The PDK used here is ASAP7 with modified .lib files: the timing, capacitance and power values were changed, while the .lef, .gds and wire RC files are unchanged. All results below are for the modified .lib, and differ from what the original PDK gives.

--- config.mk ---
export PLATFORM = asap7
export DESIGN_NAME = echo_capture_ctrl_flat
export DESIGN_NICKNAME = d
export VERILOG_FILES = /design/src/rtl/echo_capture_ctrl_if.sv /design/src/rtl/echo_capture_ctrl.sv /design/src/flat_wrapper.sv
export SDC_FILE = /design/constraint.sdc
export NUM_CORES = 1
export LEC_CHECK = 0
export BUFFER_PORTS_ARGS = -buffer_cell BUFx3_ASAP7_75t_R
export CAP_MARGIN = 20
export CORE_MARGIN = 1
export CORE_UTILIZATION = 55
export CORNER = TC
export CTS_CLUSTER_DIAMETER = 20
export DETAILED_ROUTE_END_ITERATION = 8
export GPL_TIMING_DRIVEN = 0
export PLACE_DENSITY = 0.79
export SYNTH_ARGS = -nofsm -noshare
export SYNTH_HDL_FRONTEND = slang
export SYNTH_SLANG_ARGS = --single-unit
export TC_NLDM_LIB_FILES = /design/modified/asap7sc7p5t_AO_RVT_TT_nldm_211120.lib /design/modified/asap7sc7p5t_INVBUF_RVT_TT_nldm_220122.lib /design/modified/asap7sc7p5t_OA_RVT_TT_nldm_211120.lib /design/modified/asap7sc7p5t_SIMPLE_RVT_TT_nldm_211120.lib /design/modified/asap7sc7p5t_SEQ_RVT_TT_nldm_220123.lib
export TNS_END_PERCENT = 30
--- constraint.sdc ---
# times in ps, capacitances in fF
create_clock -name i_clk -period 300 [get_ports i_clk]
set_clock_uncertainty 15 [all_clocks]
set_input_delay 15 -clock i_clk [delete_from_list [all_inputs] [get_ports i_clk]]
set_output_delay 15 -clock i_clk [all_outputs]
set_load 5 [all_outputs]
--- src/rtl/echo_capture_ctrl_if.sv ---
// echo_capture_ctrl_if: control, ADC and RAM write-port bundle of the echo capture controller
interface echo_capture_ctrl_if #(
  parameter int ASIZE = 13,
  parameter int DSIZE = 8,
  parameter int DLYW  = 16,
  parameter int DECW  = 8
);
  logic             i_arm;
  logic             i_trig;
  logic [DLYW-1:0]  i_delay;
  logic [DECW-1:0]  i_decim;
  logic [ASIZE:0]   i_len;
  logic [DSIZE-1:0] i_adc_data;
  logic             i_rd_done;
  logic             o_we;
  logic [ASIZE-1:0] o_wr_addr;
  logic [DSIZE-1:0] o_data;
  logic             o_busy;
  logic             o_ready;
  logic [ASIZE:0]   o_count;
  logic [DSIZE-1:0] o_peak;
  modport master (
    output i_arm, i_trig, i_delay, i_decim, i_len, i_adc_data, i_rd_done,
    input  o_we, o_wr_addr, o_data, o_busy, o_ready, o_count, o_peak
  );
  modport slave (
    input  i_arm, i_trig, i_delay, i_decim, i_len, i_adc_data, i_rd_done,
    output o_we, o_wr_addr, o_data, o_busy, o_ready, o_count, o_peak
  );
endinterface

--- src/rtl/echo_capture_ctrl.sv ---
// echo_capture_ctrl: gated, decimating write-side controller for the echo capture RAM
module echo_capture_ctrl #(
  parameter int ASIZE = 13,
  parameter int DSIZE = 8,
  parameter int DLYW  = 16,
  parameter int DECW  = 8
) (
  input logic                i_clk,
  input logic                i_rst_n,
  echo_capture_ctrl_if.slave bus
);
  localparam logic [2:0] IDLE    = 3'd0;
  localparam logic [2:0] ARMED   = 3'd1;
  localparam logic [2:0] DELAY   = 3'd2;
  localparam logic [2:0] CAPTURE = 3'd3;
  localparam logic [2:0] DONE1   = 3'd4;
  localparam logic [2:0] READY   = 3'd5;
  localparam logic [ASIZE:0] FULL = {1'b1, {ASIZE{1'b0}}};
  logic [2:0]       state_q, state_d;
  logic             trig_q;
  logic [DLYW-1:0]  dly_q, dly_d;
  logic [DECW-1:0]  dec_q, dec_d, dcnt_q, dcnt_d;
  logic [ASIZE:0]   len_q, len_d, count_q, count_d;
  logic             we_q, we_d;
  logic [ASIZE-1:0] addr_q, addr_d;
  logic [DSIZE-1:0] data_q, data_d, peak_q, peak_d;
  logic             busy_q, ready_q;
  logic             edge_w;
  assign edge_w = bus.i_trig & ~trig_q;
  // next-state: frame sequencing, decimated sample writes and peak tracking
  always_comb begin
    state_d = state_q;
    dly_d   = dly_q;
    dec_d   = dec_q;
    dcnt_d  = dcnt_q;
    len_d   = len_q;
    we_d    = 1'b0;
    addr_d  = addr_q;
    data_d  = data_q;
    count_d = count_q;
    peak_d  = peak_q;
    case (state_q)
      IDLE: state_d = bus.i_arm ? ARMED : IDLE;
      ARMED: begin
        if (edge_w) begin
          dly_d   = bus.i_delay;
          dec_d   = bus.i_decim;
          len_d   = (bus.i_len == '0 || bus.i_len > FULL) ? FULL : bus.i_len;
          dcnt_d  = '0;
          count_d = '0;
          peak_d  = '0;
          state_d = (bus.i_delay == '0) ? CAPTURE : DELAY;
        end
      end
      DELAY: begin
        dly_d   = dly_q - 1'b1;
        state_d = (dly_q == DLYW'(1)) ? CAPTURE : DELAY;
      end
      CAPTURE: begin
        dcnt_d = (dcnt_q == dec_q) ? '0 : dcnt_q + 1'b1;
        if (dcnt_q == '0) begin
          we_d    = 1'b1;
          data_d  = bus.i_adc_data;
          addr_d  = count_q[ASIZE-1:0];
          count_d = count_q + 1'b1;
          peak_d  = (bus.i_adc_data > peak_q) ? bus.i_adc_data : peak_q;
          state_d = (count_q + 1'b1 == len_q) ? DONE1 : CAPTURE;
        end
      end
      DONE1: state_d = READY;
      READY: state_d = bus.i_rd_done ? IDLE : READY;
      default: state_d = IDLE;
    endcase
  end
  // state and output registers; reset abandons any frame in progress
  always_ff @(posedge i_clk or negedge i_rst_n) begin
    if (!i_rst_n) begin
      state_q <= IDLE;
      trig_q  <= 1'b0;
      dly_q   <= '0;
      dec_q   <= '0;
      dcnt_q  <= '0;
      len_q   <= '0;
      count_q <= '0;
      we_q    <= 1'b0;
      addr_q  <= '0;
      data_q  <= '0;
      peak_q  <= '0;
      busy_q  <= 1'b0;
      ready_q <= 1'b0;
    end else begin
      state_q <= state_d;
      trig_q  <= bus.i_trig;
      dly_q   <= dly_d;
      dec_q   <= dec_d;
      dcnt_q  <= dcnt_d;
      len_q   <= len_d;
      count_q <= count_d;
      we_q    <= we_d;
      addr_q  <= addr_d;
      data_q  <= data_d;
      peak_q  <= peak_d;
      busy_q  <= state_d == ARMED || state_d == DELAY || state_d == CAPTURE || state_d == DONE1;
      ready_q <= state_d == READY;
    end
  end
  assign bus.o_we      = we_q;
  assign bus.o_wr_addr = addr_q;
  assign bus.o_data    = data_q;
  assign bus.o_busy    = busy_q;
  assign bus.o_ready   = ready_q;
  assign bus.o_count   = count_q;
  assign bus.o_peak    = peak_q;
endmodule

--- src/flat_wrapper.sv ---
// flat-port wrapper written by rule: the top's interface ports become plain ports
module echo_capture_ctrl_flat 
#(
  parameter int ASIZE = 13,
  parameter int DSIZE = 8,
  parameter int DLYW  = 16,
  parameter int DECW  = 8
)
  (i_clk, i_rst_n, bus_i_arm, bus_i_trig, bus_i_delay, bus_i_decim, bus_i_len, bus_i_adc_data, bus_i_rd_done, bus_o_we, bus_o_wr_addr, bus_o_data, bus_o_busy, bus_o_ready, bus_o_count, bus_o_peak);
  echo_capture_ctrl_if #(.ASIZE(ASIZE), .DSIZE(DSIZE), .DLYW(DLYW), .DECW(DECW)) bus_i ();
  input logic i_clk;
  input logic i_rst_n;
  input wire logic [$bits(bus_i.i_arm)-1:0] bus_i_arm;
  input wire logic [$bits(bus_i.i_trig)-1:0] bus_i_trig;
  input wire logic [$bits(bus_i.i_delay)-1:0] bus_i_delay;
  input wire logic [$bits(bus_i.i_decim)-1:0] bus_i_decim;
  input wire logic [$bits(bus_i.i_len)-1:0] bus_i_len;
  input wire logic [$bits(bus_i.i_adc_data)-1:0] bus_i_adc_data;
  input wire logic [$bits(bus_i.i_rd_done)-1:0] bus_i_rd_done;
  output wire logic [$bits(bus_i.o_we)-1:0] bus_o_we;
  output wire logic [$bits(bus_i.o_wr_addr)-1:0] bus_o_wr_addr;
  output wire logic [$bits(bus_i.o_data)-1:0] bus_o_data;
  output wire logic [$bits(bus_i.o_busy)-1:0] bus_o_busy;
  output wire logic [$bits(bus_i.o_ready)-1:0] bus_o_ready;
  output wire logic [$bits(bus_i.o_count)-1:0] bus_o_count;
  output wire logic [$bits(bus_i.o_peak)-1:0] bus_o_peak;
  assign bus_i.i_arm = bus_i_arm;
  assign bus_i.i_trig = bus_i_trig;
  assign bus_i.i_delay = bus_i_delay;
  assign bus_i.i_decim = bus_i_decim;
  assign bus_i.i_len = bus_i_len;
  assign bus_i.i_adc_data = bus_i_adc_data;
  assign bus_i.i_rd_done = bus_i_rd_done;
  assign bus_o_we = bus_i.o_we;
  assign bus_o_wr_addr = bus_i.o_wr_addr;
  assign bus_o_data = bus_i.o_data;
  assign bus_o_busy = bus_i.o_busy;
  assign bus_o_ready = bus_i.o_ready;
  assign bus_o_count = bus_i.o_count;
  assign bus_o_peak = bus_i.o_peak;
  echo_capture_ctrl #(.ASIZE(ASIZE), .DSIZE(DSIZE), .DLYW(DLYW), .DECW(DECW)) u_core (.i_clk(i_clk), .i_rst_n(i_rst_n), .bus(bus_i));
endmodule
--- asap7_excerpts/config.mk ---
# Excerpt of asap7/config.mk
# A value set with ?= is a default, which the design's own settings replace.
export DONT_USE_CELLS          = *x1p*_ASAP7* *xp*_ASAP7*
export DONT_USE_CELLS          += SDF* ICG*
export PLACE_DENSITY ?= 0.60
export MIN_ROUTING_LAYER       ?= M2
export MIN_CLK_ROUTING_LAYER   ?= M4
export MAX_ROUTING_LAYER       ?= M7
--- asap7_excerpts/tech.lef ---
# Excerpt of asap7/lef/asap7_tech_1x_201209.lef
LAYER M2
  TYPE ROUTING ;
  DIRECTION HORIZONTAL ;
  WIDTH 0.018 ;
  PITCH 0.045 0.036 ;
END M2
LAYER M3
  TYPE ROUTING ;
  DIRECTION VERTICAL ;
  PITCH 0.036 ;
  WIDTH 0.018 ;
END M3
LAYER M4
  TYPE ROUTING ;
  DIRECTION HORIZONTAL ;
  PITCH 0.048 ;
  WIDTH 0.024 ;
END M4
LAYER M5
  TYPE ROUTING ;
  DIRECTION VERTICAL ;
  PITCH 0.048 ;
  WIDTH 0.024 ;
END M5
LAYER M6
  TYPE ROUTING ;
  DIRECTION HORIZONTAL ;
  PITCH 0.064 ;
  WIDTH 0.032 ;
END M6
LAYER M7
  TYPE ROUTING ;
  DIRECTION VERTICAL ;
  PITCH 0.064 ;
  WIDTH 0.032 ;
  TYPE ROUTING ;
  DIRECTION VERTICAL ;
END M7
# Excerpt of asap7/lef/asap7sc7p5t_28_R_1x_220121a.lef
SITE asap7sc7p5t
  CLASS CORE ;
  SIZE 0.054 BY 0.270 ;
END asap7sc7p5t
--- asap7_excerpts/setRC.tcl ---
# Excerpt of asap7/setRC.tcl
# kohm/um and fF/um, for estimates until the routed wires are extracted.
set_layer_rc -layer M2 -resistance 4.62311E-02 -capacitance 1.84542E-01
set_layer_rc -layer M3 -resistance 3.63251E-02 -capacitance 1.53955E-01
set_layer_rc -layer M4 -resistance 2.03083E-02 -capacitance 1.89434E-01
set_layer_rc -layer M5 -resistance 1.93005E-02 -capacitance 1.71593E-01
set_layer_rc -layer M6 -resistance 1.18619E-02 -capacitance 1.76146E-01
set_layer_rc -layer M7 -resistance 1.25311E-02 -capacitance 1.47030E-01
set_wire_rc -signal -resistance 3.23151E-02 -capacitance 1.73323E-01
set_wire_rc -clock -resistance 5.13971E-02 -capacitance 1.44549E-01
--- asap7_excerpts/modified/cells.lib ---
/* Modified .lib (not the original ASAP7 values) */
/* Excerpt of the modified library that the flow read. Cells: for some kinds of gate, the type with
   the most total area after synthesis of run 1. Some cells of the worst setup path after synthesis
   of run 1 are included. Some of that path's arcs have their delay table, with only the index
   points near the path's slews and loads. Where several tables fit an arc's edges, the slowest sets
   its delay; tables that set no delay on this path are left out. Further tables are examples, with
   their first few index points only. All files have the units and conditions of the first. Other
   cells, attributes and tables are omitted. */
/* /design/modified/asap7sc7p5t_AO_RVT_TT_nldm_211120.lib (modified) */
library (asap7sc7p5t_AO_RVT_TT_nldm_211120) {
  delay_model : table_lookup;
  capacitive_load_unit (1,ff);
  leakage_power_unit : "1pW";
  time_unit : "1ps";
  voltage_unit : "1V";
  input_threshold_pct_fall : 50;
  input_threshold_pct_rise : 50;
  nom_voltage : 0.7;
  output_threshold_pct_fall : 50;
  output_threshold_pct_rise : 50;
  slew_lower_threshold_pct_fall : 10;
  slew_lower_threshold_pct_rise : 10;
  slew_upper_threshold_pct_fall : 90;
  slew_upper_threshold_pct_rise : 90;
  lu_table_template (delay_template_7x7_x1) {
    variable_1 : input_net_transition;
    variable_2 : total_output_net_capacitance;
  }
  power_lut_template (power_template_7x7_x1) {
    variable_1 : input_transition_time;
    variable_2 : total_output_net_capacitance;
  }
  cell (AO21x1_ASAP7_75t_R) {
    area : 0.08748;
    leakage_power () {
      value : 231.746;
    }
    pin (Y) {
      direction : output;
      function : "(A1 * A2) + (B)";
      internal_power () {
        related_pin : "B";
        when : "(!A1 * !A2)";
        rise_power (power_template_7x7_x1) {
          index_1 ("5, 10, 20");
          index_2 ("0.72, 1.44, 2.88");
          values ( \
            "0.0869219, 0.0904084, 0.0932627", \
            "0.0833443, 0.0866338, 0.0895931", \
            "0.079839, 0.0826113, 0.0863457" \
          );
        }
      }
    }
    pin (A1) {
      direction : input;
      capacitance : 0.700592;
      rise_capacitance : 0.700592;
      fall_capacitance : 0.689824;
    }
    pin (A2) {
      direction : input;
      capacitance : 0.718225;
      rise_capacitance : 0.718225;
      fall_capacitance : 0.717709;
    }
    pin (B) {
      direction : input;
      capacitance : 0.719129;
      rise_capacitance : 0.711283;
      fall_capacitance : 0.719129;
    }
  }
  cell (AOI21x1_ASAP7_75t_R) {
    area : 0.11664;
    pin (Y) {
      direction : output;
      function : "(!A1 * !B) + (!A2 * !B)";
      timing () {
        related_pin : "B";
        timing_sense : negative_unate;
        timing_type : combinational;
        when : "(A1 * !A2)";
        cell_rise (delay_template_7x7_x1) {
          index_1 ("10, 20");
          index_2 ("0.36, 0.72");
          values ( \
            "7.52243, 8.58049", \
            "9.54628, 10.8628" \
          );
        }
      }
    }
    pin (A1) {
      direction : input;
      capacitance : 1.40178;
      rise_capacitance : 1.38453;
      fall_capacitance : 1.40178;
    }
    pin (A2) {
      direction : input;
      capacitance : 1.21374;
      rise_capacitance : 1.21374;
      fall_capacitance : 1.21271;
    }
    pin (B) {
      direction : input;
      capacitance : 1.42931;
      rise_capacitance : 1.42931;
      fall_capacitance : 1.42682;
    }
  }
}
/* /design/modified/asap7sc7p5t_INVBUF_RVT_TT_nldm_220122.lib (modified) */
library (asap7sc7p5t_INVBUF_RVT_TT_nldm_211120) {
  lu_table_template (delay_template_7x7_x1) {
    variable_1 : input_net_transition;
    variable_2 : total_output_net_capacitance;
  }
  power_lut_template (power_template_7x7_x1) {
    variable_1 : input_transition_time;
    variable_2 : total_output_net_capacitance;
  }
  cell (BUFx2_ASAP7_75t_R) {
    area : 0.0729;
    leakage_power () {
      value : 268.759;
    }
    pin (Y) {
      direction : output;
      function : "A";
    }
    pin (A) {
      direction : input;
      capacitance : 0.539622;
      rise_capacitance : 0.539622;
      fall_capacitance : 0.539572;
    }
  }
  cell (BUFx6f_ASAP7_75t_R) {
    area : 0.1458;
    pin (Y) {
      direction : output;
      function : "A";
      timing () {
        related_pin : "A";
        timing_sense : positive_unate;
        timing_type : combinational;
        cell_fall (delay_template_7x7_x1) {
          index_1 ("10, 20, 40");
          index_2 ("2.88, 5.76, 11.52");
          values ( \
            "15.3866, 17.3445, 20.6221", \
            "18.4965, 20.4266, 23.7046", \
            "23.7281, 25.754, 29.1459" \
          );
        }
      }
    }
    pin (A) {
      direction : input;
      capacitance : 1.2149;
      rise_capacitance : 1.21371;
      fall_capacitance : 1.2149;
    }
  }
  cell (INVx1_ASAP7_75t_R) {
    area : 0.04374;
    leakage_power () {
      value : 67.018;
    }
    pin (Y) {
      direction : output;
      function : "!A";
      timing () {
        related_pin : "A";
        timing_sense : negative_unate;
        timing_type : combinational;
        cell_rise (delay_template_7x7_x1) {
          index_1 ("5, 10, 20");
          index_2 ("0.72, 1.44");
          values ( \
            "4.14429, 5.90475", \
            "5.21962, 6.96954", \
            "6.95592, 9.16116" \
          );
        }
      }
      internal_power () {
        related_pin : "A";
        rise_power (power_template_7x7_x1) {
          index_1 ("5, 10");
          index_2 ("0.72, 1.44");
          values ( \
            "0.104555, 0.107291", \
            "0.0999638, 0.102545" \
          );
        }
      }
    }
    pin (A) {
      direction : input;
      capacitance : 0.60133;
      rise_capacitance : 0.60133;
      fall_capacitance : 0.601058;
    }
  }
}
/* /design/modified/asap7sc7p5t_OA_RVT_TT_nldm_211120.lib (modified) */
library (asap7sc7p5t_OA_RVT_TT_nldm_211120) {
  lu_table_template (delay_template_7x7_x1) {
    variable_1 : input_net_transition;
    variable_2 : total_output_net_capacitance;
  }
  cell (OA211x2_ASAP7_75t_R) {
    area : 0.11664;
    pin (Y) {
      direction : output;
      function : "(A1 * B * C) + (A2 * B * C)";
      timing () {
        related_pin : "A2";
        timing_sense : positive_unate;
        timing_type : combinational;
        cell_rise (delay_template_7x7_x1) {
          index_1 ("10, 20");
          index_2 ("1.44, 2.88");
          values ( \
            "26.9436, 31.0814", \
            "29.9906, 34.1595" \
          );
        }
      }
    }
    pin (A1) {
      direction : input;
      capacitance : 0.600353;
      rise_capacitance : 0.594241;
      fall_capacitance : 0.600353;
    }
    pin (A2) {
      direction : input;
      capacitance : 0.635797;
      rise_capacitance : 0.635481;
      fall_capacitance : 0.635797;
    }
    pin (B) {
      direction : input;
      capacitance : 0.484389;
      rise_capacitance : 0.484389;
      fall_capacitance : 0.476685;
    }
    pin (C) {
      direction : input;
      capacitance : 0.497478;
      rise_capacitance : 0.497478;
      fall_capacitance : 0.486903;
    }
  }
  cell (OA21x2_ASAP7_75t_R) {
    area : 0.10206;
    leakage_power () {
      value : 416.103;
    }
    pin (Y) {
      direction : output;
      function : "(A1 * B) + (A2 * B)";
    }
    pin (A1) {
      direction : input;
      capacitance : 0.682261;
      rise_capacitance : 0.672988;
      fall_capacitance : 0.682261;
    }
    pin (A2) {
      direction : input;
      capacitance : 0.719416;
      rise_capacitance : 0.718227;
      fall_capacitance : 0.719416;
    }
    pin (B) {
      direction : input;
      capacitance : 0.704364;
      rise_capacitance : 0.704364;
      fall_capacitance : 0.695087;
    }
  }
}
/* /design/modified/asap7sc7p5t_SIMPLE_RVT_TT_nldm_211120.lib (modified) */
library (asap7sc7p5t_SIMPLE_RVT_TT_nldm_211120) {
  lu_table_template (delay_template_7x7_x1) {
    variable_1 : input_net_transition;
    variable_2 : total_output_net_capacitance;
  }
  cell (AND3x1_ASAP7_75t_R) {
    area : 0.08748;
    leakage_power () {
      value : 235.778;
    }
    pin (Y) {
      direction : output;
      function : "(A * B * C)";
    }
    pin (A) {
      direction : input;
      capacitance : 0.760784;
      rise_capacitance : 0.759942;
      fall_capacitance : 0.760784;
    }
    pin (B) {
      direction : input;
      capacitance : 0.713389;
      rise_capacitance : 0.713389;
      fall_capacitance : 0.69802;
    }
    pin (C) {
      direction : input;
      capacitance : 0.712454;
      rise_capacitance : 0.712454;
      fall_capacitance : 0.695667;
    }
  }
  cell (AND5x2_ASAP7_75t_R) {
    area : 0.2916;
    pin (Y) {
      direction : output;
      function : "(A * B * C * D * E)";
      timing () {
        related_pin : "B";
        timing_sense : positive_unate;
        timing_type : combinational;
        cell_rise (delay_template_7x7_x1) {
          index_1 ("5, 10, 20");
          index_2 ("5.76, 11.52");
          values ( \
            "31.3941, 40.581", \
            "32.2913, 41.4777", \
            "33.9531, 43.1409" \
          );
        }
      }
    }
    pin (A) {
      direction : input;
      capacitance : 1.28667;
      rise_capacitance : 1.27911;
      fall_capacitance : 1.28667;
    }
    pin (B) {
      direction : input;
      capacitance : 1.22417;
      rise_capacitance : 1.22417;
      fall_capacitance : 1.18013;
    }
    pin (C) {
      direction : input;
      capacitance : 1.26139;
      rise_capacitance : 1.26139;
      fall_capacitance : 1.2165;
    }
    pin (D) {
      direction : input;
      capacitance : 1.22243;
      rise_capacitance : 1.22243;
      fall_capacitance : 1.16962;
    }
    pin (E) {
      direction : input;
      capacitance : 1.20606;
      rise_capacitance : 1.20606;
      fall_capacitance : 1.15532;
    }
  }
  cell (MAJx2_ASAP7_75t_R) {
    area : 0.13122;
    leakage_power () {
      value : 422.778;
    }
    pin (Y) {
      direction : output;
      function : "(A * B) + (A * C) + (B * C)";
      timing () {
        related_pin : "A";
        timing_sense : positive_unate;
        timing_type : combinational;
        cell_rise (delay_template_7x7_x1) {
          index_1 ("5, 10, 20");
          index_2 ("1.44, 2.88, 5.76");
          values ( \
            "12.4297, 14.6353, 18.3803", \
            "13.2758, 15.477, 19.2218", \
            "15.1312, 17.3238, 21.0681" \
          );
        }
      }
    }
    pin (A) {
      direction : input;
      capacitance : 0.561761;
      rise_capacitance : 0.561419;
      fall_capacitance : 0.561761;
    }
    pin (B) {
      direction : input;
      capacitance : 1.06005;
      rise_capacitance : 1.05164;
      fall_capacitance : 1.06005;
    }
    pin (C) {
      direction : input;
      capacitance : 0.901469;
      rise_capacitance : 0.901469;
      fall_capacitance : 0.900687;
    }
  }
  cell (NAND2x1_ASAP7_75t_R) {
    area : 0.08748;
    leakage_power () {
      value : 139.59;
    }
    pin (Y) {
      direction : output;
      function : "(!A) + (!B)";
      timing () {
        related_pin : "A";
        timing_sense : negative_unate;
        timing_type : combinational;
        cell_rise (delay_template_7x7_x1) {
          index_1 ("5, 10");
          index_2 ("0.72, 1.44, 2.88");
          values ( \
            "9.23562, 11.8738, 17.0193", \
            "10.7623, 13.4871, 18.6154" \
          );
        }
      }
    }
    pin (A) {
      direction : input;
      capacitance : 1.26743;
      rise_capacitance : 1.26743;
      fall_capacitance : 1.22108;
    }
    pin (B) {
      direction : input;
      capacitance : 1.26762;
      rise_capacitance : 1.26572;
      fall_capacitance : 1.26762;
    }
  }
  cell (NOR2x1_ASAP7_75t_R) {
    area : 0.08748;
    leakage_power () {
      value : 188.744;
    }
    pin (Y) {
      direction : output;
      function : "(!A * !B)";
      timing () {
        related_pin : "A";
        timing_sense : negative_unate;
        timing_type : combinational;
        cell_rise (delay_template_7x7_x1) {
          index_1 ("5, 10, 20");
          index_2 ("0.72, 1.44, 2.88");
          values ( \
            "6.07748, 7.91469, 11.534", \
            "7.06208, 8.91379, 12.5519", \
            "8.62534, 10.6858, 14.3435" \
          );
        }
      }
    }
    pin (A) {
      direction : input;
      capacitance : 0.971319;
      rise_capacitance : 0.934831;
      fall_capacitance : 0.971319;
    }
    pin (B) {
      direction : input;
      capacitance : 0.986665;
      rise_capacitance : 0.986665;
      fall_capacitance : 0.984269;
    }
  }
  cell (OR3x1_ASAP7_75t_R) {
    area : 0.08748;
    leakage_power () {
      value : 202.512;
    }
    pin (Y) {
      direction : output;
      function : "(A) + (B) + (C)";
    }
    pin (A) {
      direction : input;
      capacitance : 0.632915;
      rise_capacitance : 0.632915;
      fall_capacitance : 0.630671;
    }
    pin (B) {
      direction : input;
      capacitance : 0.591776;
      rise_capacitance : 0.579665;
      fall_capacitance : 0.591776;
    }
    pin (C) {
      direction : input;
      capacitance : 0.592082;
      rise_capacitance : 0.578841;
      fall_capacitance : 0.592082;
    }
  }
  cell (OR5x1_ASAP7_75t_R) {
    area : 0.11664;
    pin (Y) {
      direction : output;
      function : "(A) + (B) + (C) + (D) + (E)";
      timing () {
        related_pin : "E";
        timing_sense : positive_unate;
        timing_type : combinational;
        cell_fall (delay_template_7x7_x1) {
          index_1 ("5, 10");
          index_2 ("0.72, 1.44");
          values ( \
            "24.9855, 27.4922", \
            "25.5916, 28.0781" \
          );
        }
      }
    }
    pin (A) {
      direction : input;
      capacitance : 0.552827;
      rise_capacitance : 0.552827;
      fall_capacitance : 0.551368;
    }
    pin (B) {
      direction : input;
      capacitance : 0.502544;
      rise_capacitance : 0.490227;
      fall_capacitance : 0.502544;
    }
    pin (C) {
      direction : input;
      capacitance : 0.500766;
      rise_capacitance : 0.488097;
      fall_capacitance : 0.500766;
    }
    pin (D) {
      direction : input;
      capacitance : 0.501441;
      rise_capacitance : 0.489034;
      fall_capacitance : 0.501441;
    }
    pin (E) {
      direction : input;
      capacitance : 0.54136;
      rise_capacitance : 0.528055;
      fall_capacitance : 0.54136;
    }
  }
  cell (TIEHIx1_ASAP7_75t_R) {
    area : 0.04374;
    leakage_power () {
      value : 1.68352;
    }
    pin (H) {
      direction : output;
      function : "1";
    }
  }
  cell (XNOR2x2_ASAP7_75t_R) {
    area : 0.16038;
    leakage_power () {
      value : 614.996;
    }
    pin (Y) {
      direction : output;
      function : "(A * B) + (!A * !B)";
      timing () {
        related_pin : "A";
        timing_sense : positive_unate;
        timing_type : combinational;
        when : "B";
        cell_rise (delay_template_7x7_x1) {
          index_1 ("5, 10");
          index_2 ("1.44, 2.88, 5.76");
          values ( \
            "13.4065, 15.669, 19.5545", \
            "14.1133, 16.3756, 20.2618" \
          );
        }
      }
    }
    pin (A) {
      direction : input;
      capacitance : 0.982382;
      rise_capacitance : 0.978077;
      fall_capacitance : 0.982382;
    }
    pin (B) {
      direction : input;
      capacitance : 0.949751;
      rise_capacitance : 0.949751;
      fall_capacitance : 0.844128;
    }
  }
}
/* /design/modified/asap7sc7p5t_SEQ_RVT_TT_nldm_220123.lib (modified) */
library (asap7sc7p5t_SEQ_RVT_TT_nldm_220123) {
  lu_table_template (delay_template_7x7) {
    variable_1 : input_net_transition;
    variable_2 : total_output_net_capacitance;
  }
  power_lut_template (passive_power_template_7x1) {
    variable_1 : input_transition_time;
  }
  cell (DFFASRHQNx1_ASAP7_75t_R) {
    area : 0.37908;
    leakage_power () {
      value : 594.423;
    }
    pin (QN) {
      direction : output;
      function : "IQN";
      timing () {
        related_pin : "CLK";
        timing_sense : non_unate;
        timing_type : rising_edge;
        cell_fall (delay_template_7x7) {
          index_1 ("5, 10, 20");
          index_2 ("0.72, 1.44, 2.88");
          values ( \
            "38.1909, 42.4371, 49.0678", \
            "39.4403, 43.6963, 50.3301", \
            "41.8912, 46.1483, 52.7835" \
          );
        }
      }
    }
    pin (CLK) {
      direction : input;
      capacitance : 0.50456;
      rise_capacitance : 0.50456;
      fall_capacitance : 0.502595;
      internal_power () {
        when : "(!D * !RESETN * !SETN * !QN)";
        rise_power (passive_power_template_7x1) {
          index_1 ("5, 10");
          values ( \
            "0.226962, 0.224492" \
          );
        }
      }
    }
    pin (D) {
      direction : input;
      capacitance : 0.61223;
      rise_capacitance : 0.61223;
      fall_capacitance : 0.609043;
    }
    pin (RESETN) {
      direction : input;
      capacitance : 0.806371;
      rise_capacitance : 0.806371;
      fall_capacitance : 0.803683;
    }
    pin (SETN) {
      direction : input;
      capacitance : 1.1766;
      rise_capacitance : 1.17419;
      fall_capacitance : 1.1766;
    }
    ff (IQN,IQNN) {
      clear : "!SETN";
      clocked_on : "CLK";
      next_state : "!D";
      preset : "!RESETN";
    }
  }
}
The following results are with the modified .lib, not the original.
# The excerpt's cells in the synthesized netlist of run 1
# lib_cell n area_um2
set synth_cells_by_type {}
lappend synth_cells_by_type {DFFASRHQNx1 96 36.392}
lappend synth_cells_by_type {AO21x1 44 3.849}
lappend synth_cells_by_type {INVx1 86 3.762}
lappend synth_cells_by_type {OR3x1 32 2.799}
lappend synth_cells_by_type {XNOR2x2 17 2.726}
lappend synth_cells_by_type {AND3x1 31 2.712}
lappend synth_cells_by_type {OA21x2 26 2.654}
lappend synth_cells_by_type {BUFx2 24 1.750}
lappend synth_cells_by_type {NOR2x1 19 1.662}
lappend synth_cells_by_type {AOI21x1 14 1.633}
lappend synth_cells_by_type {NAND2x1 12 1.050}
lappend synth_cells_by_type {OA211x2 9 1.050}
lappend synth_cells_by_type {BUFx6f 3 0.437}
lappend synth_cells_by_type {AND5x2 1 0.292}
lappend synth_cells_by_type {OR5x1 2 0.233}
lappend synth_cells_by_type {MAJx2 1 0.131}
lappend synth_cells_by_type {TIEHIx1 1 0.044}
lappend synth_cells_by_type {{types not in the excerpt (21)} 125 15.119}
lappend synth_cells_by_type {{all cells} 543 78.295}

# Cell delays on the worst setup path before layout of run 1
# Ideal clock, no wire load.
dict set report synth_path_start {
  path_kind {reg2reg}
  launch_clk_at_ps 0.0
}
# lib_cell arc edge_in_out input_transition_ps fanout load_cap_fF cell_delay_ps
set synth_path_arcs {}
lappend synth_path_arcs {DFFASRHQNx1 {CLK to QN} {rise to fall} 0.0 1 1.21 39.9}
lappend synth_path_arcs {BUFx6f {A to Y} {fall to fall} 18.8 8 4.78 19.4}
lappend synth_path_arcs {OR5x1 {E to Y} {fall to fall} 8.9 1 1.21 27.2}
lappend synth_path_arcs {BUFx6f {A to Y} {fall to fall} 11.0 9 6.56 18.1}
lappend synth_path_arcs {OR5x1 {C to Y} {fall to fall} 10.6 1 1.21 26.0}
lappend synth_path_arcs {BUFx6f {A to Y} {fall to fall} 11.0 7 5.98 17.8}
lappend synth_path_arcs {AOI21x1 {B to Y} {fall to rise} 10.0 1 0.64 8.3}
lappend synth_path_arcs {OA211x2 {A2 to Y} {rise to rise} 10.2 1 1.22 26.4}
lappend synth_path_arcs {AND5x2 {B to Y} {rise to rise} 13.4 3 3.47 29.2}
lappend synth_path_arcs {AO21x2 {A1 to Y} {rise to rise} 17.7 1 0.61 15.4}
dict set report synth_path_end {
  t_arrival_ps 227.7
  t_required_ps 271.6
  setup_slack_ps 43.9
}

The following results are with the modified .lib, not the original.
==> impl_metrics.env, run 1 <==
export IMPL_outcome="complete, no violations"
export IMPL_dr_pass1_iters=4
export IMPL_hpwl_um=1290
export IMPL_utilization=0.785
export IMPL_grt_max_degree=49
export IMPL_fmax_mhz=3590
export IMPL_setup_viol=0
export IMPL_cp_common_cell="OA211x2"
export IMPL_cts_resized=0
export IMPL_synth_fa_ha_area_frac=0.00168
export IMPL_async_flop_share=1.00
export IMPL_clockBufferDepth=2
export IMPL_drive_gt1_frac=0.437
export IMPL_leakagePower_nw=203
export IMPL_die_area_um2=194
export IMPL_cp_required_ps=332
export IMPL_synth_cells=543
export IMPL_clock_power_share=0.464
export IMPL_dpl_cell_area_um2=94.2
export IMPL_powerDensity_mw_per_mm2=4750
export IMPL_synth_compound_area_frac=0.218
export IMPL_hp_class="in -> reg"
export IMPL_fin_total_pwr_mw=0.515
export IMPL_area_growth_syn_to_layout_pct=38.3
export IMPL_path_max_fanout=7
export IMPL_wire_per_inst_um=1.92
export IMPL_cp_cell_sequence="OA211x2 -> OA211x2 -> OA211x2 -> OA22x2 -> OAI21x1 -> AO32x1 -> BUFx2"
export IMPL_rows=43
export IMPL_wl_m2_um=621
export IMPL_vdd_drop_max_mv=2.82
export IMPL_synth_seq_cells=96
export IMPL_drc=0
export IMPL_numCtsBuffers=9
export IMPL_synth_xor_area_share=0.0616
export IMPL_synth_comb_area_leader="compound AO/OA/AOI/OAI gates"
export IMPL_startpoint_type="flip-flop"
export IMPL_critical_path_arrival_ps=310
export IMPL_clk_latency_ps=58
export IMPL_period_share=0.928
export IMPL_synth_distinct_cells=38
export IMPL_track_usage=0.123
export IMPL_pwr_share_seq=0.383
export IMPL_die_w_um=13.9
export IMPL_rsz0062_at_grt="no"
export IMPL_core_um2=138
export IMPL_swShare=0.331
export IMPL_die_h_um=13.9
export IMPL_vias=6937
export IMPL_drv_slew=0
export IMPL_finalSetupTns_ps=0
export IMPL_p_switching_mw=0.170
export IMPL_drt_iter0_markers=191
export IMPL_crit_family="compound AO/OA/AOI/OAI gates"
export IMPL_start_util=0.568
export IMPL_clk_pin_slew_ps=28
export IMPL_timing_hold_violations_final=0
export IMPL_p_int_mw=0.344
export IMPL_avgSynthCellArea_um2=0.144
export IMPL_synth_area_um2=78.3
export IMPL_totalWireLength_um=1940
export IMPL_place_gp_congestion=0.547
export IMPL_ys_warnings_count=1
export IMPL_cts_sinks=96
export IMPL_reg2reg_slack_ps=22
export IMPL_period_minus_slack_ps=278
export IMPL_grt_pass1_vias=6451
export IMPL_grt_pass1_wl_um=3110
export IMPL_tightest_slew_ps=75.6
export IMPL_min_path_cells=5
export IMPL_viasPerCell=6.90
export IMPL_postLayoutCellArea_um2=108
export IMPL_comb_power_share=0.154
export IMPL_cp_num_cells=7
export IMPL_synthFlopType="DFFASRHQNx1"
export IMPL_cts_root_buf="BUFx4"
export IMPL_path_buf_inv=1
export IMPL_crit_slowest_cell="DFFASRHQNx1"
export IMPL_yosysSeqAreaShare=0.465
export IMPL_max_slew_margin=0.764
export IMPL_nets=967
export IMPL_io_pins=97
export IMPL_end_kind="flip-flop"
export IMPL_synth_simple_area_share=0.176
export IMPL_wl_m4_um=218
export IMPL_n_antenna_cell=0
export IMPL_cts_tree="done"
export IMPL_max_stage_delay_ps=47
export IMPL_dr_wl_m3_um=1030
export IMPL_io_buffers=96
export IMPL_htree_levels=3
export IMPL_path_class="reg -> reg"
export IMPL_globalRouteOverflowTotal=0
export IMPL_maxCapViolCount=0
export IMPL_ant_nets=0
export IMPL_ff2ff_path_depth=7
==> what timing repair did <==
item | 4_1_cts | 5_1_grt
hold buffers | 162 | 7
endpoints found under the hold margin | 154 | 7
setup endpoints to repair | 0 | 0
setup buffers | 0 | 0
==> Yosys cell counts (2+ instances only) <==
cell	instances	area share
AND2x2	11	0.012
OA21x2	26	0.034
BUFx6f	3	0.0056
OR3x1	32	0.036
AOI22x1	2	0.0037
INVx1	86	0.048
DFFASRHQNx1	96	0.46
AO21x1	44	0.049
NOR2x1	19	0.021
AND5x1	4	0.0060
XNOR2x2	17	0.035
AND3x1	31	0.035
AOI21x1	14	0.021
AND4x1	5	0.0065
OA211x2	9	0.013
BUFx2	24	0.022
AO221x1	8	0.015
OR4x1	15	0.020
OR5x1	2	0.0030
OAI21x1	15	0.022
XOR2x2	12	0.025
AO22x1	18	0.030
OR2x2	11	0.012
AO32x1	12	0.018
AOI211x1	2	0.0045
NAND2x1	12	0.013
NOR3x1	2	0.0041
==> logic make-up after synthesis <==
logic type	count (synthesis)
AOI/OAI and AO/OA	154
xor gates and xnor gates	30
adders and majority gates	1
buffers and inverters	114
DFF	96
other	1
and+or+nand+nor	147
==> power by group through the flow <==
stage | clock network, mW | logic, mW | registers (mW)
2_1_floorplan | 0 | 0.0153 | 0.204
3_3_place_gp | 0 | 0.0441 | 0.204
3_5_place_dp | 0 | 0.0483 | 0.204
4_1_cts | 0.237 | 0.0753 | 0.197
5_1_grt | 0.251 | 0.0825 | 0.197
6_report | 0.239 | 0.0791 | 0.197
==> cell usage in the layout (no fill, tap or decap), types with 12 or more instances in the layout <==
cell type / netlist / layout
AND3x1: 31 / 31
AO21x1: 44 / 44
AO22x1: 18 / 18
AO32x1: 12 / 12
AOI21x1: 14 / 14
BUFx2: 24 / 196
BUFx3: 1 / 97
DFFASRHQNx1: 96 / 96
INVx1: 86 / 86
NAND2x1: 12 / 12
NOR2x1: 19 / 19
OA21x2: 26 / 26
OAI21x1: 15 / 15
OR3x1: 32 / 32
OR4x1: 15 / 15
TIEHIx1: 1 / 96
XNOR2x2: 17 / 17
XOR2x2: 12 / 12
==> path summary, 6_finish.rpt <==
path                                              start                        to
worst max-delay path               u_core.bus.o_peak[0]      u_core.bus.o_peak[4]
worst min-delay path                       bus_i_len[2]           u_core.len_q[2]
worst max register to register     u_core.bus.o_peak[0]      u_core.bus.o_peak[4]
worst min register to register  u_core.bus.o_wr_addr[7]   u_core.bus.o_wr_addr[7]
max in group asynchronous                       i_rst_n          u_core.dly_q[11]
min in group asynchronous                       i_rst_n  u_core.bus.o_wr_addr[12]
==> worst reg2reg max path, stage by stage, from the launching register on <==
cell and delay, ps:
DFFASRHQNx1 47, OA211x2 40, OA211x2 32, OA211x2 32, OA22x2 32, OAI21x1 30, AO32x1 26, BUFx2 15
==> layer usage <==
metal	share of wire	track usage	up-vias
M2	0.32	0.268	3753
M7	0	0	-
M1	-	-	2526
M4	0.11	0.0306	75
M6	0	0	0
M5	0.033	0.0351	0
M3	0.53	0.267	583
==> area by class of cell <==
type	instances	area, um2
buffer	28	2.27
clock buffer	13	1.57
clock inverter	2	0.175
fill	660	29.6
inverter	86	3.76
multi-input combinational	332	35.8
sequential	96	36.4
tap	86	2.51
tie	96	4.20
timing repair buffer	267	21.6
==> state kept, by name (all words and copies together) (netlist names) <==
register              flops
u_core.dly_q             16
u_core.bus.o_count       14
u_core.len_q             14
u_core.bus.o_wr_addr     13
u_core.bus.o_data         8
u_core.bus.o_peak         8
u_core.dcnt_q             8
u_core.dec_q              8
u_core.state_q            3
u_core.bus.o_busy         1
u_core.bus.o_ready        1
u_core.bus.o_we           1
u_core.trig_q             1
==> through the flow <==
| step | instances | hold slack (ps) | setup WS [ps] |
|---|---|---|---|
| 2_1_floorplan | 638 | -15.4 | 43.9 |
| 3_3_place_gp | 820 | 7.67 | 32.3 |
| 3_5_place_dp | 822 | 0.673 | 30.4 |
| 4_1_cts | 999 | 0.477 | 25.0 |
| 5_1_grt | 1006 | 0.259 | 15.5 |
| 6_report | 1006 | 1.56 | 21.7 |
No activity file was read; power rests on OpenSTA's default activity.
==> inputs of run 2 (changes only) <==
- REMOVE_ABC_BUFFERS: unset -> 1
The following results are with the modified .lib, not the original.
==> run 2 against run 1 <==
Effect of this change: utilization shrank 0.68 points; worst setup slack lost 3.5 ps; critical path depth is the same; combinational power shrank 0.9%; sequential share of layout area grew 0.29 points; global-route usage shrank 0.68 points; clock-buffer cell count shrank 4; flip-flop and latch count is the same; critical path type unchanged; largest power group unchanged.
==> impl_metrics.env, run 2 (synthesis gave the netlist of run 1 again) <==
export IMPL_final_cell_mix="BUFx2, BUFx3, DFFASRHQNx1, TIEHIx1, INVx1"
export IMPL_clock_power_share=0.429
export IMPL_die_area_um2=194
export IMPL_mostFrequentLayoutCell="BUFx2"
export IMPL_track_usage=0.117
export IMPL_grt_max_degree=42
export IMPL_p_int_mw=0.305
export IMPL_rows=43
export IMPL_dpl_cell_area_um2=91.8
export IMPL_period_minus_slack_ps=282
export IMPL_io_pins=97
export IMPL_clk_latency_ps=59
export IMPL_htree_levels=3
export IMPL_ant_nets=0
export IMPL_top_register="u_core.dly_q"
export IMPL_whs_ps=2.49
export IMPL_core_um2=138
export IMPL_ff2ff_path_depth=7
export IMPL_start_util=0.568
export IMPL_fin_cells=995
export IMPL_regToRegStartpoint="u_core.state_q[2]"
export IMPL_timing_hold_violations_final=0
export IMPL_powerDensity_mw_per_mm2=4490
export IMPL_n_antenna_cell=0
export IMPL_path_class="reg -> reg"
export IMPL_clk_pin_slew_ps=27
export IMPL_vdd_drop_max_mv=2.67
export IMPL_startpoint_type="flip-flop"
export IMPL_cp_required_ps=330
export IMPL_drv_slew=0
export IMPL_die_w_um=13.9
export IMPL_reg2reg_slack_ps=18
export IMPL_globalRouteOverflowTotal=0
export IMPL_die_h_um=13.9
export IMPL_critical_path_arrival_ps=312
export IMPL_cts_tree="done"
export IMPL_path_max_fanout=23
export IMPL_nets=955
export IMPL_drt_iter0_markers=128
export IMPL_max_slew_margin=0.498
export IMPL_totalWireLength_um=1840
export IMPL_cts_root_buf="BUFx4"
export IMPL_clockBufferDepth=2
export IMPL_viasPerCell=6.80
export IMPL_setup_viol=0
export IMPL_io_buffers=96
export IMPL_dp_cells=794
export IMPL_period_share=0.939
export IMPL_postLayoutCellArea_um2=107
export IMPL_hold_end="u_core.len_q[9]"
export IMPL_p_switching_mw=0.177
export IMPL_min_delay_start="bus_i_len[13]"
export IMPL_drc=0
export IMPL_grt_pass1_wl_um=2970
export IMPL_tightest_slew_ps=161
export IMPL_numCtsBuffers=9
export IMPL_leakagePower_nw=199
export IMPL_vias=6768
export IMPL_rsz0062_at_grt="no"
export IMPL_area_growth_syn_to_layout_pct=37.1
export IMPL_drive_gt1_frac=0.437
export IMPL_swShare=0.366
export IMPL_hp_class="in -> reg"
export IMPL_hpwl_um=1190
export IMPL_wire_per_inst_um=1.85
export IMPL_grt_pass1_vias=6198
export IMPL_largest_register_ffs=16
export IMPL_place_gp_congestion=0.555
export IMPL_maxCapViolCount=0
export IMPL_pwr_share_seq=0.409
export IMPL_outcome="complete, no violations"
export IMPL_comb_power_share=0.163
export IMPL_dr_pass1_iters=4
export IMPL_fmax_mhz=3550
export IMPL_r2r_end="u_core.bus.o_peak[1]"
export IMPL_cts_sinks=96
export IMPL_end_kind="flip-flop"
export IMPL_min_path_cells=6
-- run 2: per-layer routing --
layer | track usage | vias to the layer above | wire length, um
M2 | 0.262 | 3659 | 623
M7 | 0 | - | 0
M5 | 0.0398 | 0 | 69
M4 | 0.0228 | 79 | 183
M6 | 0 | 0 | 0
M1 | - | 2503 | -
M3 | 0.245 | 527 | 961
-- run 2: how the worst max path moves through the flow --
stage	from	to	slack (ps)	depth (start not counted)
floorplan	u_core.state_q[0]	u_core.bus.o_count[13]	-33	6
global placement	u_core.state_q[0]	u_core.bus.o_count[13]	-98	6
detailed placement	u_core.state_q[0]	u_core.bus.o_count[13]	-106	6
CTS	u_core.dcnt_q[4]	u_core.bus.o_count[13]	2	6
global route	u_core.bus.o_peak[1]	u_core.bus.o_peak[4]	12	7
finish	u_core.state_q[2]	u_core.bus.o_peak[1]	18	7
-- run 2: layout make-up --
type	count	area [um2]
clock buffers	9	0.919
clock inverters	7	0.554
fillers	671	30.6
inverters	86	3.78
multi-input cells	332	36.1
flip-flops and latches	96	36.4
well taps	86	2.51
tie cells	96	4.20
repair buffers	283	22.9
-- run 2: power groups by stage --
| stage | Sequential (mW) | Clock [mW] | Combinational [mW] |
|---|---|---|---|
| 3_5_place_dp | 0.204 | 0 | 0.0472 |
| 4_1_cts | 0.197 | 0.207 | 0.0745 |
| 5_1_grt | 0.197 | 0.218 | 0.0823 |
| 3_3_place_gp | 0.204 | 0 | 0.0435 |
| 6_report | 0.197 | 0.207 | 0.0784 |
| 2_1_floorplan | 0.204 | 0 | 0.0152 |
-- run 2: through the flow --
stage          setup slack (ps)  total power [mW]  utilization  setup TNS (ps)
3_3_place_gp              -97.7             0.247        0.660           -1857
4_1_cts                    2.22             0.478        0.765               0
2_1_floorplan             -32.9             0.219            -            -528
6_report                   18.2             0.482        0.778               0
3_5_place_dp               -106             0.251        0.666           -2112
5_1_grt                    11.8             0.497        0.778               0
-- run 2: critical path, cell delays in order (launching register included) --
cell	delay [ps]
DFFASRHQNx1	57
INVx1	14
OR4x2	45
AND2x2	34
AOI21x1	26
AND3x1	32
AO22x1	22
BUFx2	16
-- run 2: timing repair --
item	4_1_cts	5_1_grt
pin swaps	0	2
gates resized for setup	5	1
hold endpoints to repair	155	10
endpoints found under the setup margin	44	21
setup buffers	0	12
cloned	0	0
hold buffers	163	10
